**config.mk**
```make
export PLATFORM = asap7
export DESIGN_NAME = enc_pwm_mixer
export DESIGN_NICKNAME = d
export VERILOG_FILES = /design/src/rtl/enc_pwm_pkg.sv /design/src/rtl/enc_channel.sv /design/src/rtl/enc_pwm_mixer.sv
export SDC_FILE = /design/constraint.sdc
export NUM_CORES = 1
export LEC_CHECK = 0
export BUFFER_PORTS_ARGS = -buffer_cell BUFx2_ASAP7_75t_R
export CORE_MARGIN = 1.5
export CORE_UTILIZATION = 39
export CORNER = TC
export DETAILED_ROUTE_END_ITERATION = 12
export GPL_TIMING_DRIVEN = 0
export SLEW_MARGIN = 10
export SYNTH_ARGS = -nofsm -noshare
export SYNTH_HDL_FRONTEND = slang
export SYNTH_SLANG_ARGS = --single-unit
export TNS_END_PERCENT = 100
```
**constraint.sdc**
```tcl
# times in ps, capacitances in fF
create_clock -name clk -period 362 [get_ports clk]
set_input_delay 90.5 -clock clk [delete_from_list [all_inputs] [get_ports clk]]
set_output_delay 90.5 -clock clk [all_outputs]
set_load 1 [all_outputs]
```
**src/rtl/enc_pwm_pkg.sv**
```systemverilog
// enc_pwm_pkg: shared defaults and saturate/wrap mode encoding for enc_pwm_mixer
package enc_pwm_pkg;
  localparam int NCH_DEF = 3;
  localparam int PWM_W_DEF = 8;
  localparam int DEB_CYC_DEF = 8;
  localparam int STEP_DEF = 1;
  typedef enum logic {MODE_WRAP = 1'b0, MODE_SAT = 1'b1} sat_mode_e;
endpackage

```
**src/rtl/enc_channel.sv**
```systemverilog
// enc_channel: one quadrature channel - synchroniser, debounce, A-rise decode, level register
// Ports: clk, reset (sync, active-high); a/b raw encoder pins; sat_mode (1 = clamp, 0 = wrap);
//        load/load_value preset (wins over a same-cycle step); level current channel level.
module enc_channel import enc_pwm_pkg::*; #(
  parameter int PWM_W = PWM_W_DEF,
  parameter int DEB_CYC = DEB_CYC_DEF,
  parameter int STEP = STEP_DEF
) (
  input  logic             clk,
  input  logic             reset,
  input  logic             a,
  input  logic             b,
  input  logic             sat_mode,
  input  logic             load,
  input  logic [PWM_W-1:0] load_value,
  output logic [PWM_W-1:0] level
);
  localparam logic [PWM_W:0] ST = (PWM_W+1)'(STEP);
  // bit 0 carries pin A, bit 1 carries pin B
  logic [1:0] s1, s2, deb, deb_q;
  logic [1:0][7:0] cnt;
  logic up, dn;
  logic [PWM_W:0] inc, dec;
  logic [PWM_W-1:0] nxt;
  always_comb begin
    inc = {1'b0, level} + ST;
    dec = {1'b0, level} - ST;
    nxt = load ? load_value
        : up ? ((sat_mode == MODE_SAT && inc[PWM_W]) ? '1 : inc[PWM_W-1:0])
        : dn ? ((sat_mode == MODE_SAT && dec[PWM_W]) ? '0 : dec[PWM_W-1:0])
        : level;
  end
  always_ff @(posedge clk) begin
    if (reset) begin
      s1 <= '0;
      s2 <= '0;
      deb <= '0;
      deb_q <= '0;
      cnt <= '0;
      up <= 1'b0;
      dn <= 1'b0;
      level <= '0;
    end else begin
      s1 <= {b, a};
      s2 <= s1;
      // any cycle where the synchronised pin agrees with the accepted value restarts the run
      for (int p = 0; p < 2; p++) begin
        if (s2[p] == deb[p]) cnt[p] <= '0;
        else if (cnt[p] == 8'(DEB_CYC - 1)) begin
          deb[p] <= s2[p];
          cnt[p] <= '0;
        end else cnt[p] <= cnt[p] + 8'd1;
      end
      deb_q <= deb;
      up <= deb[0] & ~deb_q[0] & ~deb[1];
      dn <= deb[0] & ~deb_q[0] & deb[1];
      level <= nxt;
    end
  end
endmodule

```
**src/rtl/enc_pwm_mixer.sv**
```systemverilog
// enc_pwm_mixer: NCH quadrature-driven levels feeding NCH PWM outputs from one shared counter
// Ports: clk, reset (sync, active-high); enc_a/enc_b raw encoder pins; sat_mode clamp/wrap select;
//        load_valid/load_ch/load_value level preset; pwm_out registered PWM; level_out packed levels.
module enc_pwm_mixer import enc_pwm_pkg::*; #(
  parameter int NCH = NCH_DEF,
  parameter int PWM_W = PWM_W_DEF,
  parameter int DEB_CYC = DEB_CYC_DEF,
  parameter int STEP = STEP_DEF
) (
  input  logic                 clk,
  input  logic                 reset,
  input  logic [NCH-1:0]       enc_a,
  input  logic [NCH-1:0]       enc_b,
  input  logic                 sat_mode,
  input  logic                 load_valid,
  input  logic [2:0]           load_ch,
  input  logic [PWM_W-1:0]     load_value,
  output logic [NCH-1:0]       pwm_out,
  output logic [NCH*PWM_W-1:0] level_out
);
  logic [PWM_W-1:0] cnt;
  genvar i;
  generate
    for (i = 0; i < NCH; i++) begin : g_ch
      // out-of-range load_ch matches no channel, so such loads fall away
      enc_channel #(.PWM_W(PWM_W), .DEB_CYC(DEB_CYC), .STEP(STEP)) u_ch (
        .clk(clk),
        .reset(reset),
        .a(enc_a[i]),
        .b(enc_b[i]),
        .sat_mode(sat_mode),
        .load(load_valid && load_ch == 3'(i)),
        .load_value(load_value),
        .level(level_out[i*PWM_W +: PWM_W])
      );
    end
  endgenerate
  always_ff @(posedge clk) begin
    if (reset) begin
      cnt <= '0;
      pwm_out <= '0;
    end else begin
      cnt <= cnt + 1'b1;
      for (int k = 0; k < NCH; k++) pwm_out[k] <= cnt < level_out[k*PWM_W +: PWM_W];
    end
  end
endmodule

```
Word level (Yosys, flattened, before mapping)
Index checks and enable logic that the tools add are counted.
Widths: inputs -> output; s select.
Word-level totals
  register bits: 110
Operators by class
  add/sub/neg operators: 13
  magnitude comparators: 3
  eq/ne operators: 14
  mux-type cells: 15
  bitwise gates (word level): 21
  reductions and logical operators: 25
Operator list (number)
  $mux 8: 15
  $add 8x1->8 const B: 7
  $eq 8x3->1 const B: 6
  $add 8x1->9 const B: 3
  $sub 8x1->9 const B: 3
  $lt 8x8->1: 3
  $reduce_or 3->1: 6
  $not 1->1: 12
  $reduce_and 2->1: 6
  $and 1x1->1: 9
  $logic_and 1x1->1: 9
  $reduce_bool 3->1: 3
  $eq 1x1->1: 6
  $eq 3x1->1 const B: 1
  $eq 3x2->1 const B: 1
  $logic_not 3->1: 1

Depth between registers and ports, before layout
Gate-level depths: netlist of run 1.
  depth after elaboration: 6
  depth in mapped cells: 8
  mapped depth without buffers: 6

By module
A second synthesis of run 1 with hierarchy kept.
Unflattened totals
  cell total of the unflattened synthesis: 716
  area total of the unflattened synthesis: 90.586 um^2
Modules (own cells, without submodules)
  enc_channel: instances 3, cells an instance 206, area each 26.127 um^2
  enc_pwm_mixer: instances 1, cells an instance 98, area each 12.203 um^2

Worst setup path after synthesis of run 1
No wires, ideal clock.
  path kind: register -> register
  start point: register g_ch[0].u_ch.level[3]
  end point: register g_ch[0].u_ch.level[7]
  data arrival time: 294.0 ps
  data required time: 355.2 ps
  slack: 61.3 ps
  cell stages (with the launch flop): 7
  clock period less this slack: 300.7 ps
  path through: DFFHQNx1 OR4x1 OR3x2 OR4x1 AO32x1 OR3x1 OA211x2
On the way
  cells in the longest elaborated chain, start to end: 6
Ends and longest elaborated chain
  start, declared: RTL line enc_channel.sv:16  | output logic [PWM_W-1:0] level
  start signal, assigned: RTL line enc_channel.sv:57  | level <= nxt;
  $sub 8x1->9: RTL line enc_channel.sv:27  | dec = {1'b0, level} - ST;
  $logic_and 1x1->1: RTL line enc_channel.sv:30  | : dn ? ((sat_mode == MODE_SAT && dec[PWM_W]) ? '0 : dec[PWM_W-1:0])
  $mux 8 (2 in a row): RTL line enc_channel.sv:30
  $mux 8 *: RTL line enc_channel.sv:29  | : up ? ((sat_mode == MODE_SAT && inc[PWM_W]) ? '1 : inc[PWM_W-1:0])
  $mux 8 *: RTL line enc_channel.sv:28  | nxt = load ? load_value
Mark *: on every way between the ends. The rest lies on a longest branch, timed or not. The select of a mux whose other input is x is not followed.
A chain may end at the register's enable or synchronous reset.

Worst setup path after layout of run 1
  start point: register g_ch[2].u_ch.level[1]
  end point: register g_ch[2].u_ch.level[3]
On the way
  cells in the longest elaborated chain, start to end: 6
Ends and longest elaborated chain (RTL line)
  start, declared: enc_channel.sv:16
  start signal, assigned: enc_channel.sv:57
  $sub 8x1->9: enc_channel.sv:27
  $logic_and 1x1->1: enc_channel.sv:30
  $mux 8 (2 in a row): enc_channel.sv:30
  $mux 8 *: enc_channel.sv:29
  $mux 8 *: enc_channel.sv:28
Marks and branches as above.

==> run summary, run 1 <==
RUN STATUS
-----------------------------------------------------------------------------
Result of the run                                                   completed

FINAL LAYOUT
-----------------------------------------------------------------------------
Syn-to-layout area delta                                                11.2%
Most common cell after layout, fill and taps aside               DFFHQNx1_ASAP7_75t_R
Antenna diode count                                                         0
Sequential cell area                                               32.1 sq um
NumNets Final                                                             753
Footprint of the multi-input gates                                 48.3 sq um
Proportion of layout cells with a drive suffix above 1                  0.370
Total of fill cells in the finished design                               1079
Final cell count without fillers                                          845
Commonest non-fill, non-tap cells in the layout                  DFFHQNx1_ASAP7_75t_R (110), BUFx2_ASAP7_75t_R (80), INVx1_ASAP7_75t_R (70), AND3x1_ASAP7_75t_R (63), NAND2x1_ASAP7_75t_R (47)

PLACEMENT
-----------------------------------------------------------------------------
Final GP Congestion                                                     0.572
Number of port buffers                                                     47
Placed cell count                                                         829
Placed wire-length estimate                                           1370 um

STA
-----------------------------------------------------------------------------
Final setup violation count                                                 0
Fin. max-slew vios                                                          0
Highest achievable clock rate                                        3120 MHz
RSZ-0062 raised after global routing                                       no
Share of the clock period used by the worst path after layout           0.886
Fin Setup TNS                                                            0 ps
Worst-case clock skew                                                 5.66 ps
Clock period minus final worst setup slack                             321 ps
Number of failing hold endpoints at the final stage                         0
Pin slew with the least headroom to its limit                         76.0 ps
Max-slew headroom                                                       0.762

DIE
-----------------------------------------------------------------------------
Number of top-level design ports                                           48
Placement row count                                                        54
Starting Density                                                        0.398
Area of the core region                                             216 sq um
Height of the die                                                     17.8 um
Die Span X                                                            17.8 um
Die ar.                                                             318 sq um

SYNTH
-----------------------------------------------------------------------------
Sequential share of the synthesized area                                0.373
Cells after synthesis                                                     674
Number of register bits inferred by synthesis                             110
Area share of the leading cell type in the synthesized netlist          0.373
Mapped cell area                                                   86.0 sq um
Mean cell area of the mapped netlist                              0.128 sq um
Number of synthesis warnings                                                1
Cell types occupying the most area after synthesis               DFFHQNx1_ASAP7_75t_R (37%), AND3x1_ASAP7_75t_R (6.4%), NAND2x1_ASAP7_75t_R (4.8%), OA211x2_ASAP7_75t_R (4.6%), AND2x2_ASAP7_75t_R (4.3%)
Cell type with the highest aggregate area in the netlist         DFFHQNx1_ASAP7_75t_R
Mapped Nets                                                               695
Distinct cell type count of the synthesized netlist                        37

POWER
-----------------------------------------------------------------------------
Power per Cell Area                                              7470 nW/um^2
Power share of the sequential group                                     0.517
Comb pwr share                                                          0.131
Switching share of power                                                0.265
Static Leakage                                                      0.0926 uW
P_int                                                                  525 uW
NetSw                                                                  189 uW
Clock share of power                                                    0.352
IR drop worst, VDD                                                    2.56 mV

ROUTE
-----------------------------------------------------------------------------
M2 routed wirelength after detailed routing                            764 um
M3 layer wire length in the routed design                              860 um
DRC errors left                                                             0
Iteration-0 DRC count of the detailed router                              162
Routed WL                                                             1800 um
Routed WL per cell                                                    2.13 um
Vias/cell                                                                7.37
ANT nets after route                                                        0
Router iterations before antenna repair                                     4
M4 wire length                                                         135 um
Vias post-DR                                                             6226

GLOBAL ROUTING
-----------------------------------------------------------------------------
Global-route wire length before repair                                2840 um
Number of global-route vias before repair                                5671
GR Util All Layers                                                     0.0673
Overall overflow remaining after global route                               0
Pin count of the biggest net entering global routing                       22

MIN PATH
-----------------------------------------------------------------------------
Hold crit path type                                              primary input to register
Hold path cells                                                             2
Worst hold start                                                     enc_a[0]
End point of the most critical hold path                         g_ch[0].u_ch.s1[0]

CLOCK NETWORK
-----------------------------------------------------------------------------
Clk Tree Root Cell                                               BUFx4_ASAP7_75t_R
Clock-pin slew on the worst setup and hold paths                        35 ps
Number of buffers between clock root and the deepest sink                   2
Clock Latency Late Sink                                                 70 ps
TritonCTS clock tree                                                    built
Number of gates given a new drive strength after cts                        0
Deepest level of the CTS H-tree                                             3
Number of setup buffers added after CTS                                     0
Num Clock Sinks                                                           110
Total of hold buffers inserted after clock tree synthesis                   0
TritonCTS Buffers                                                           9

SETUP PATH
-----------------------------------------------------------------------------
R2r worst-path depth                                                        7
Worst endpoint required time                                           419 ps
Endpoint of the worst-slack reg-to-reg timing path               g_ch[2].u_ch.level[3]
Kind of launch point of the worst setup path                         register
Minimum setup slack among reg-to-reg paths                              41 ps
Critical Path Max Stage Delay                                           66 ps
Maximum fanout along the worst path                                         7
CP Class                                                         register to register
Data arrival time of the critical path                                 378 ps
Reg-to-Reg Start                                                 g_ch[2].u_ch.level[1]
Slowest cell on the critical path                                OR5x1_ASAP7_75t_R
Sequence of cells on the critical path                           BUFx2, OR4x1, OR5x1, NAND2x1, AO21x1, AND3x1, OA21x2
Worst Setup End Kind                                                 register

JOB
-----------------------------------------------------------------------------
# Max-Cap Violations                                                        0

## power groups by stage
stage	Clock (uW)	Sequential (uW)	Combinational (uW)
after detailed placement	0	386	92.8
after floorplan	0	385	74.3
final	251	369	93.6
after global placement	0	386	92.3
after CTS	256	369	93.2
after global routing	267	370	97.7
## state kept, by name, summed over array words and instances (netlist names)
signal / flops
g_ch.u_ch.up: 3
cnt: 8
g_ch.u_ch.cnt: 48
g_ch.u_ch.deb_q: 3
g_ch.u_ch.level: 24
g_ch.u_ch.deb: 6
g_ch.u_ch.s1: 6
pwm_out: 3
g_ch.u_ch.dn: 3
g_ch.u_ch.s2: 6
## synthesized netlist by cell type
library cell and number:
NAND2x1_ASAP7_75t_R 47, AND5x1_ASAP7_75t_R 5, XNOR2x2_ASAP7_75t_R 19, AOI211x1_ASAP7_75t_R 4, AOI22x1_ASAP7_75t_R 1, OAI22x1_ASAP7_75t_R 1
AO33x2_ASAP7_75t_R 1, NOR2x1_ASAP7_75t_R 15, AND2x2_ASAP7_75t_R 42, AOI21x1_ASAP7_75t_R 7, OAI21x1_ASAP7_75t_R 19, AO32x1_ASAP7_75t_R 12
AND4x1_ASAP7_75t_R 13, BUFx2_ASAP7_75t_R 33, BUFx6f_ASAP7_75t_R 1, OA222x2_ASAP7_75t_R 1, AO221x1_ASAP7_75t_R 6, OR4x1_ASAP7_75t_R 15
OA22x2_ASAP7_75t_R 1, DFFHQNx1_ASAP7_75t_R 110, OA21x2_ASAP7_75t_R 31, AO22x1_ASAP7_75t_R 5, NAND3x1_ASAP7_75t_R 1, MAJx2_ASAP7_75t_R 6
AND3x2_ASAP7_75t_R 1, OR3x1_ASAP7_75t_R 41, OR3x2_ASAP7_75t_R 1, XOR2x2_ASAP7_75t_R 20, OA33x2_ASAP7_75t_R 1, INVx1_ASAP7_75t_R 70
OA211x2_ASAP7_75t_R 34, OR5x1_ASAP7_75t_R 3, AND3x1_ASAP7_75t_R 63, OR2x2_ASAP7_75t_R 18, AOI221x1_ASAP7_75t_R 1, NOR3x1_ASAP7_75t_R 3
AO21x1_ASAP7_75t_R 22
## critical path: cells and delay by family (launching register included)
kind | cells | cell delay (ps)
AND/OR/NAND/NOR | 4 | 177
flip-flops | 1 | 55
AO/OA/AOI/OAI | 2 | 44
buffers and inverters | 1 | 30
## how the worst max path moves through the flow
stage | slack [ps] | to | startpoint | cells past startpoint
6_report | 41 | g_ch[2].u_ch.level[3] | g_ch[2].u_ch.level[1] | 7
4_1_cts | 42 | g_ch[0].u_ch.level[7] | g_ch[0].u_ch.level[3] | 6
5_1_grt | 35 | g_ch[0].u_ch.level[7] | g_ch[0].u_ch.level[3] | 6
3_3_place_gp | 34 | g_ch[0].u_ch.level[7] | load_valid | 7
3_5_place_dp | 33 | g_ch[0].u_ch.level[7] | load_valid | 7
2_1_floorplan | 61 | g_ch[0].u_ch.level[7] | g_ch[0].u_ch.level[3] | 6
## kinds of logic after synthesis
group / share of synthesized area
flops: 0.373
compound gates: 0.196
simple gates: 0.284
xor+xnor: 0.0728
fa+ha+maj: 0.00916
buf+inv: 0.0653
## metal layers
layer  vias up  track usage
M1        2473            -
M2        3380        0.164
M3         330        0.133
M4          41       0.0147
M5           2       0.0159
M6           0            0
M7           -            0
## stage by stage
| stage | area (sq um) | util | hold WS (ps) | setup slack, ps | total power, uW |
|---|---|---|---|---|---|
| 6_report | 95.6 | 0.443 | 32.9 | 41.2 | 714 |
| 3_5_place_dp | 92.5 | 0.429 | 49.2 | 32.8 | 478 |
| 3_3_place_gp | 92.5 | 0.429 | 49.6 | 34.2 | 478 |
| 5_1_grt | 95.6 | 0.443 | 28.0 | 34.5 | 735 |
| 4_1_cts | 95.6 | 0.443 | 30.7 | 42.0 | 719 |
| 2_1_floorplan | 86.0 | - | 48.9 | 61.3 | 459 |
## area by class of cell
cell class / count / share of cell area
repair buffers: 47 / 0.0358
inverters: 70 / 0.0320
flip-flops and latches: 110 / 0.335
clock inverters: 5 / 0.0136
clock buffers: 11 / 0.0188
plain buffers: 34 / 0.0267
multi-input cells: 460 / 0.505
well taps: 108 / 0.0329
(Power assumes the default switching activity.)
==> run 2: changes to the inputs <==
==> constraint.sdc (replaced) <==
# times in ps, capacitances in fF
create_clock -name clk -period 290 [get_ports clk]
set_input_delay 72.5 -clock clk [delete_from_list [all_inputs] [get_ports clk]]
set_output_delay 72.5 -clock clk [all_outputs]
set_load 1 [all_outputs]
==> run 2 against run 1 <==
The flow now finishes with violations (setup timing). Global-route usage up 0.26 points. Non-clock buffer count up 39. Sequential share of layout area down 0.98 points. Final cell count up 4.6%. Die area unchanged. Worst setup slack worse by 48 ps. Sequential power up 25%. Via count up 3.8%. Fmax up 8.2%. Cell area up 3.1%. Clock power up 2%. First-iteration DRC count up 17%.
==> run summary, run 2 (synthesis results as in run 1) <==
GLOBAL ROUTING
----------------------------------------------------------------------------------
GR Util All Layers                                                          0.0699
Number of global-route vias before repair                                     5889
Global-route wire length before repair                                     2920 um
Pin count of the biggest net entering global routing                            22
Overall overflow remaining after global route                                    0

SETUP PATH
----------------------------------------------------------------------------------
Family of cells with the greatest summed delay on the critical path   simple AND/OR/NAND/NOR gates
Critical Path Max Stage Delay                                                74 ps
CP Class                                                              register to register
Origin of the worst setup path                                        g_ch[0].u_ch.level[1]
Minimum setup slack among reg-to-reg paths                                   -6 ps
Slowest cell on the critical path                                     DFFHQNx1_ASAP7_75t_R
Cell with the most instances on the worst path                        OR4x1_ASAP7_75t_R
Reg-to-Reg Start                                                      g_ch[0].u_ch.level[1]
Sequence of cells on the critical path                                OR4x1, OR3x2, OR4x1, AO32x1, OR3x1, OA211x2
Cell count along the critical path                                               6
Data arrival time of the critical path                                      371 ps
Maximum fanout along the worst path                                              7
Worst Setup End Kind                                                      register
Endpoint of the worst-slack reg-to-reg timing path                    g_ch[0].u_ch.level[7]
Number of buffer and inverter stages on the critical path                        0
Kind of launch point of the worst setup path                              register
R2r worst-path depth                                                             6
Worst endpoint required time                                                365 ps
Capture point of the critical path                                    g_ch[0].u_ch.level[7]

CLOCK NETWORK
----------------------------------------------------------------------------------
TritonCTS Buffers                                                                9
Clock-pin slew on the worst setup and hold paths                             37 ps
Deepest level of the CTS H-tree                                                  3
Number of buffers between clock root and the deepest sink                        2
TritonCTS clock tree                                                         built
Num Clock Sinks                                                                110
Clock Latency Late Sink                                                      71 ps
Clk Tree Root Cell                                                    BUFx4_ASAP7_75t_R

FINAL LAYOUT
----------------------------------------------------------------------------------
Antenna diode count                                                              0
Syn-to-layout area delta                                                     14.7%
Commonest non-fill, non-tap cells in the layout                       DFFHQNx1_ASAP7_75t_R (108), BUFx2_ASAP7_75t_R (69), INVx1_ASAP7_75t_R (66), AND3x1_ASAP7_75t_R (62), BUFx3_ASAP7_75t_R (50)
Cell area after layout                                                  98.6 sq um
Register bank with the most flops                                     g_ch.u_ch.cnt
NumNets Final                                                                  792
Proportion of layout cells with a drive suffix above 1                       0.414
Max reg flops                                                                   48
Regs by FF count                                                      g_ch.u_ch.cnt x48, g_ch.u_ch.level x24, cnt x8
Post-Route Utilization                                                       0.457
Final cell count without fillers                                               884
Most common cell after layout, fill and taps aside                    DFFHQNx1_ASAP7_75t_R

STA
----------------------------------------------------------------------------------
Pin slew with the least headroom to its limit                              73.5 ps
Max-slew headroom                                                            0.770
Clock period minus final worst setup slack                                  296 ps
Number of failing hold endpoints at the final stage                              0
Fin. max-slew vios                                                               0
Highest achievable clock rate                                             3370 MHz
Worst-case clock skew                                                      6.31 ps
Final setup violation count                                                      1
RSZ-0062 raised after global routing                                           yes
Final worst slack                                                         -6.43 ps
Share of the clock period used by the worst path after layout                 1.02

POWER
----------------------------------------------------------------------------------
Final Power                                                                 843 uW
IR drop worst, VDD                                                         2.79 mV
Power per Cell Area                                                   8550 nW/um^2
Static Leakage                                                            0.100 uW

MIN PATH
----------------------------------------------------------------------------------
Hold crit path type                                                   primary input to register

ROUTE
----------------------------------------------------------------------------------
Iteration-0 DRC count of the detailed router                                   189
M4 wire length                                                              146 um
Vias post-DR                                                                  6465
DRC errors left                                                                  0
M2 routed wirelength after detailed routing                                 764 um
M3 layer wire length in the routed design                                   912 um
ANT nets after route                                                             0
Routed WL per cell                                                         2.11 um
Routed WL                                                                  1870 um
Router iterations before antenna repair                                          4
Vias/cell                                                                     7.31

RUN STATUS
----------------------------------------------------------------------------------
Result of the run                                                     finished, violations left
Violated checks                                                       setup timing

DIE
----------------------------------------------------------------------------------
Starting Density                                                             0.398
Placement row count                                                             54
Height of the die                                                          17.8 um
Die ar.                                                                  318 sq um
Die Span X                                                                 17.8 um
Number of top-level design ports                                                48
Area of the core region                                                  216 sq um

PLACEMENT
----------------------------------------------------------------------------------
Number of port buffers                                                          47
Placed wire-length estimate                                                1380 um
Cell area reported after detailed placement                             92.6 sq um
Worst setup timing slack at the placement stage                           -20.6 ps
Placed cell count                                                              829
Final GP Congestion                                                          0.575

JOB
----------------------------------------------------------------------------------
# Max-Cap Violations                                                             0

-- run 2: cell count changes in the layout (fill, tap and decap cells not counted), sizes merged --
cell     previous run  this run
CKINVDC             3         2
INV                72        75
BUF                92       129
-- run 2: report_power, final --
part           switching [uW]  internal [uW]  total (uW)
Clock                     178           76.9         255
Sequential               5.74            455         461
Combinational            59.6           67.6         127
-- run 2: what timing repair did --
action / 4_1_cts / 5_1_grt
setup endpoints to repair: 17 / 23
hold endpoints to repair: 0 / 0
setup buffers: 19 / 21
pin swaps: 8 / 16
hold buffers: 0 / 0
resized for setup: 11 / 10
-- run 2: area by class of cell --
class	instances	area (sq um)
Buffer	33	2.62
Clock inverter	7	1.33
Fill cell	1059	117
Timing Repair Buffer	87	6.93
Multi-Input combinational cell	460	48.4
Sequential cell	110	32.1
Tap cell	108	3.15
Clock buffer	9	0.919
Inverter	70	3.12
-- run 2: how the worst min path moves through the flow --
stage / endpoint / depth (start not counted) / slack, ps / startpoint
finish: g_ch[0].u_ch.s1[0] / 2 / 14 / enc_a[0]
global route: g_ch[0].u_ch.s1[0] / 2 / 6 / enc_a[0]
CTS: g_ch[0].u_ch.s1[0] / 2 / 12 / enc_a[0]
detailed placement: g_ch[1].u_ch.s2[0] / 1 / 49 / g_ch[1].u_ch.s1[0]
global placement: g_ch[1].u_ch.s2[0] / 1 / 50 / g_ch[1].u_ch.s1[0]
floorplan: g_ch[0].u_ch.s2[0] / 1 / 49 / g_ch[0].u_ch.s1[0]
-- run 2: per-stage QoR --
stage / hold slack (ps) / setup TNS (ps)
after CTS: 12.0 / -16.8
after detailed placement: 49.4 / -141
final: 13.9 / -6.43
after floorplan: 48.9 / -7.97
after global placement: 49.7 / -133
after global routing: 5.95 / -42.1
-- run 2: worst register-to-register path, stage by stage, from the launching register on --
cell and delay (ps):
DFFHQNx1_ASAP7_75t_R 74, OR4x1_ASAP7_75t_R 48, OR3x2_ASAP7_75t_R 46, OR4x1_ASAP7_75t_R 39, AO32x1_ASAP7_75t_R 32, OR3x1_ASAP7_75t_R 28
OA211x2_ASAP7_75t_R 35
-- run 2: metal layers --
metal	track usage	part of all wire	up-vias
M5	0.0181	0.025	0
M3	0.143	0.49	391
M4	0.0136	0.078	48
M1	-	-	2551
M7	0	0	-
M2	0.165	0.41	3475
M6	0	0	0
==> run 3: changes to the inputs <==
--- a/config.mk
+++ b/config.mk
@@ -6,11 +6,13 @@
 export NUM_CORES = 1
 export LEC_CHECK = 0
 export BUFFER_PORTS_ARGS = -buffer_cell BUFx2_ASAP7_75t_R
+export CAP_MARGIN = 20
 export CORE_MARGIN = 1.5
-export CORE_UTILIZATION = 39
+export CORE_UTILIZATION = 25
 export CORNER = TC
 export DETAILED_ROUTE_END_ITERATION = 12
 export GPL_TIMING_DRIVEN = 0
+export SETUP_SLACK_MARGIN = 50.0
 export SLEW_MARGIN = 10
 export SYNTH_ARGS = -nofsm -noshare
 export SYNTH_HDL_FRONTEND = slang
==> run 3 against run 2 <==
The run still ends with setup timing unresolved. Global-route usage down 1.6 points. Critical endpoint is now g_ch[0].u_ch.level[6]. Fmax up 0.87%. Final cell count up 14%. Sequential cell count unchanged. Power up 7.1%. Sequential share of layout area down 4.5 points. Clock-buffer cell count unchanged. Clock power up 11%. Worst setup slack better by 2.6 ps. Combinational power up 26%.
==> run summary, run 3 (synthesis results as in run 1) <==
SETUP PATH
----------------------------------------------------------------------------
Endpoint of the worst-slack reg-to-reg timing path              g_ch[0].u_ch.level[6]
Data arrival time of the critical path                                363 ps
Kind of launch point of the worst setup path                        register
Reg-to-Reg Start                                                g_ch[0].u_ch.level[0]
Worst endpoint required time                                          359 ps
Minimum setup slack among reg-to-reg paths                             -4 ps
Maximum fanout along the worst path                                        7
R2r worst-path depth                                                       7
CP Class                                                        register to register
Capture point of the critical path                              g_ch[0].u_ch.level[6]
Worst Setup End Kind                                                register
Origin of the worst setup path                                  g_ch[0].u_ch.level[0]

STA
----------------------------------------------------------------------------
Max-slew headroom                                                      0.759
Final setup violation count                                                2
Share of the clock period used by the worst path after layout           1.01
Final worst slack                                                   -3.86 ps
Worst-case clock skew                                                6.43 ps
Clock period minus final worst setup slack                            294 ps
Highest achievable clock rate                                       3400 MHz
Fin. max-slew vios                                                         0
Fin Setup TNS                                                       -7.56 ps
Pin slew with the least headroom to its limit                        77.1 ps
Number of failing hold endpoints at the final stage                        0
RSZ-0062 raised after global routing                                     yes
Hold Worst Slack                                                     9.71 ps

RUN STATUS
----------------------------------------------------------------------------
Violated checks                                                 setup timing
Result of the run                                               finished, violations left

GLOBAL ROUTING
----------------------------------------------------------------------------
GR Util All Layers                                                    0.0540
Overall overflow remaining after global route                              0
Number of global-route vias before repair                               6324
Pin count of the biggest net entering global routing                      25
Global-route wire length before repair                               3220 um

PLACEMENT
----------------------------------------------------------------------------
Placed wire-length estimate                                          1400 um
Final GP Congestion                                                    0.575
Number of port buffers                                                    47
Worst setup timing slack at the placement stage                     -21.5 ps
Placed cell count                                                        857

CLOCK NETWORK
----------------------------------------------------------------------------
Clock Latency Late Sink                                                72 ps
Clock-pin slew on the worst setup and hold paths                       42 ps
Number of buffers between clock root and the deepest sink                  2
Num Clock Sinks                                                          110
TritonCTS clock tree                                                   built
TritonCTS Buffers                                                          9
Total of hold buffers inserted after clock tree synthesis                  0
Deepest level of the CTS H-tree                                            3
Clk Tree Root Cell                                              BUFx4_ASAP7_75t_R

DIE
----------------------------------------------------------------------------
Die ar.                                                            464 sq um
Area of the core region                                            340 sq um
Height of the die                                                    21.5 um
Placement row count                                                       68
Number of top-level design ports                                          48
Die Span X                                                           21.5 um
Starting Density                                                       0.253

FINAL LAYOUT
----------------------------------------------------------------------------
Syn-to-layout area delta                                               33.4%
Most common cell after layout, fill and taps aside              BUFx3_ASAP7_75t_R
Register bank with the most flops                               g_ch.u_ch.cnt
Final cell count without fillers                                        1012
Max reg flops                                                             48
Post-Route Utilization                                                 0.337
Regs by FF count                                                g_ch.u_ch.cnt x48, g_ch.u_ch.level x24, cnt x8
Antenna diode count                                                        0
NumNets Final                                                            892
Proportion of layout cells with a drive suffix above 1                 0.519
Total of fill cells in the finished design                              1543
Commonest non-fill, non-tap cells in the layout                 BUFx3_ASAP7_75t_R (128), DFFHQNx1_ASAP7_75t_R (105), AND3x1_ASAP7_75t_R (59), BUFx6f_ASAP7_75t_R (57), INVx1_ASAP7_75t_R (45)

POWER
----------------------------------------------------------------------------
Static Leakage                                                      0.137 uW
Power per Cell Area                                             7870 nW/um^2
IR drop worst, VDD                                                   3.11 mV

ROUTE
----------------------------------------------------------------------------
Vias post-DR                                                            6955
DRC errors left                                                            0
ANT nets after route                                                       0
Router iterations before antenna repair                                    4
Routed WL per cell                                                   2.08 um
Iteration-0 DRC count of the detailed router                             131
Routed WL                                                            2100 um
Vias/cell                                                               6.87

MIN PATH
----------------------------------------------------------------------------
Hold crit path type                                             primary input to register

JOB
----------------------------------------------------------------------------
# Max-Cap Violations                                                       0

[run 3: cell count changes in the layout (fill, tap and decap cells not counted), sizes merged]
cell / previous run / this run
BUF: 129 / 229
CKINVDC: 2 / 5
INV: 75 / 72
[run 3: stage by stage]
stage                     power [uW]  instance area, sq um
final                            903                   115
after floorplan                  576                  86.5
after CTS                        900                   112
after global placement           600                  93.9
after detailed placement         600                  93.9
after global routing             927                   115
[run 3: critical path, stage by stage, from the launching register on]
cell and delay, ps:
DFFHQNx1_ASAP7_75t_R 59, BUFx6f_ASAP7_75t_R 22, OR4x1_ASAP7_75t_R 37, OR3x2_ASAP7_75t_R 47, OR3x1_ASAP7_75t_R 33, OA211x2_ASAP7_75t_R 35
OR3x1_ASAP7_75t_R 27, AO32x1_ASAP7_75t_R 30
[run 3: power breakdown]
| group | internal, uW | leakage (uW) | switching, uW | total, uW |
|---|---|---|---|---|
| clock network | 85.4 | 0.00274 | 198 | 284 |
| registers | 455 | 0.0245 | 4.47 | 459 |
| logic | 90.4 | 0.110 | 69.1 | 160 |
| total | 631 | 0.137 | 272 | 903 |
[run 3: metal layers]
| metal | up-vias | wire, um | track usage |
|---|---|---|---|
| M1 | 2750 | - | - |
| M4 | 51 | 205 | 0.0174 |
| M5 | 0 | 67 | 0.0140 |
| M6 | 0 | 0 | 0 |
| M7 | - | 0 | 0 |
| M2 | 3769 | 826 | 0.126 |
| M3 | 385 | 1000 | 0.106 |
[run 3: area by class of cell]
type | count | area (sq um) | area share
Buffer | 34 | 3.54 | 0.0309
Clock buffer | 9 | 0.919 | 0.00801
Clock inverter | 7 | 2.16 | 0.0188
Inverter | 70 | 4.10 | 0.0357
Multi-Input combinational cell | 460 | 49.3 | 0.430
Sequential cell | 110 | 32.1 | 0.280
Tap cell | 136 | 3.97 | 0.0346
Timing Repair Buffer | 186 | 18.5 | 0.162
[run 3: worst min-delay path by stage]
| stage | slack, ps | from | depth (start not counted) | to |
|---|---|---|---|---|
| CTS | 8 | enc_a[2] | 2 | g_ch[2].u_ch.s1[0] |
| floorplan | 49 | g_ch[0].u_ch.s1[0] | 1 | g_ch[0].u_ch.s2[0] |
| global route | 5 | enc_a[0] | 2 | g_ch[0].u_ch.s1[0] |
| detailed placement | 49 | g_ch[2].u_ch.s1[0] | 1 | g_ch[2].u_ch.s2[0] |
| finish | 10 | enc_a[2] | 2 | g_ch[2].u_ch.s1[0] |
| global placement | 49 | g_ch[2].u_ch.s1[0] | 1 | g_ch[2].u_ch.s2[0] |
[run 3: timing repair]
action                                  in CTS  in global routing
pin swaps                                   48                 33
resized for setup                          150                 28
cloned                                       0                  0
endpoints found under the setup margin      58                 70
setup buffers                              122                 17
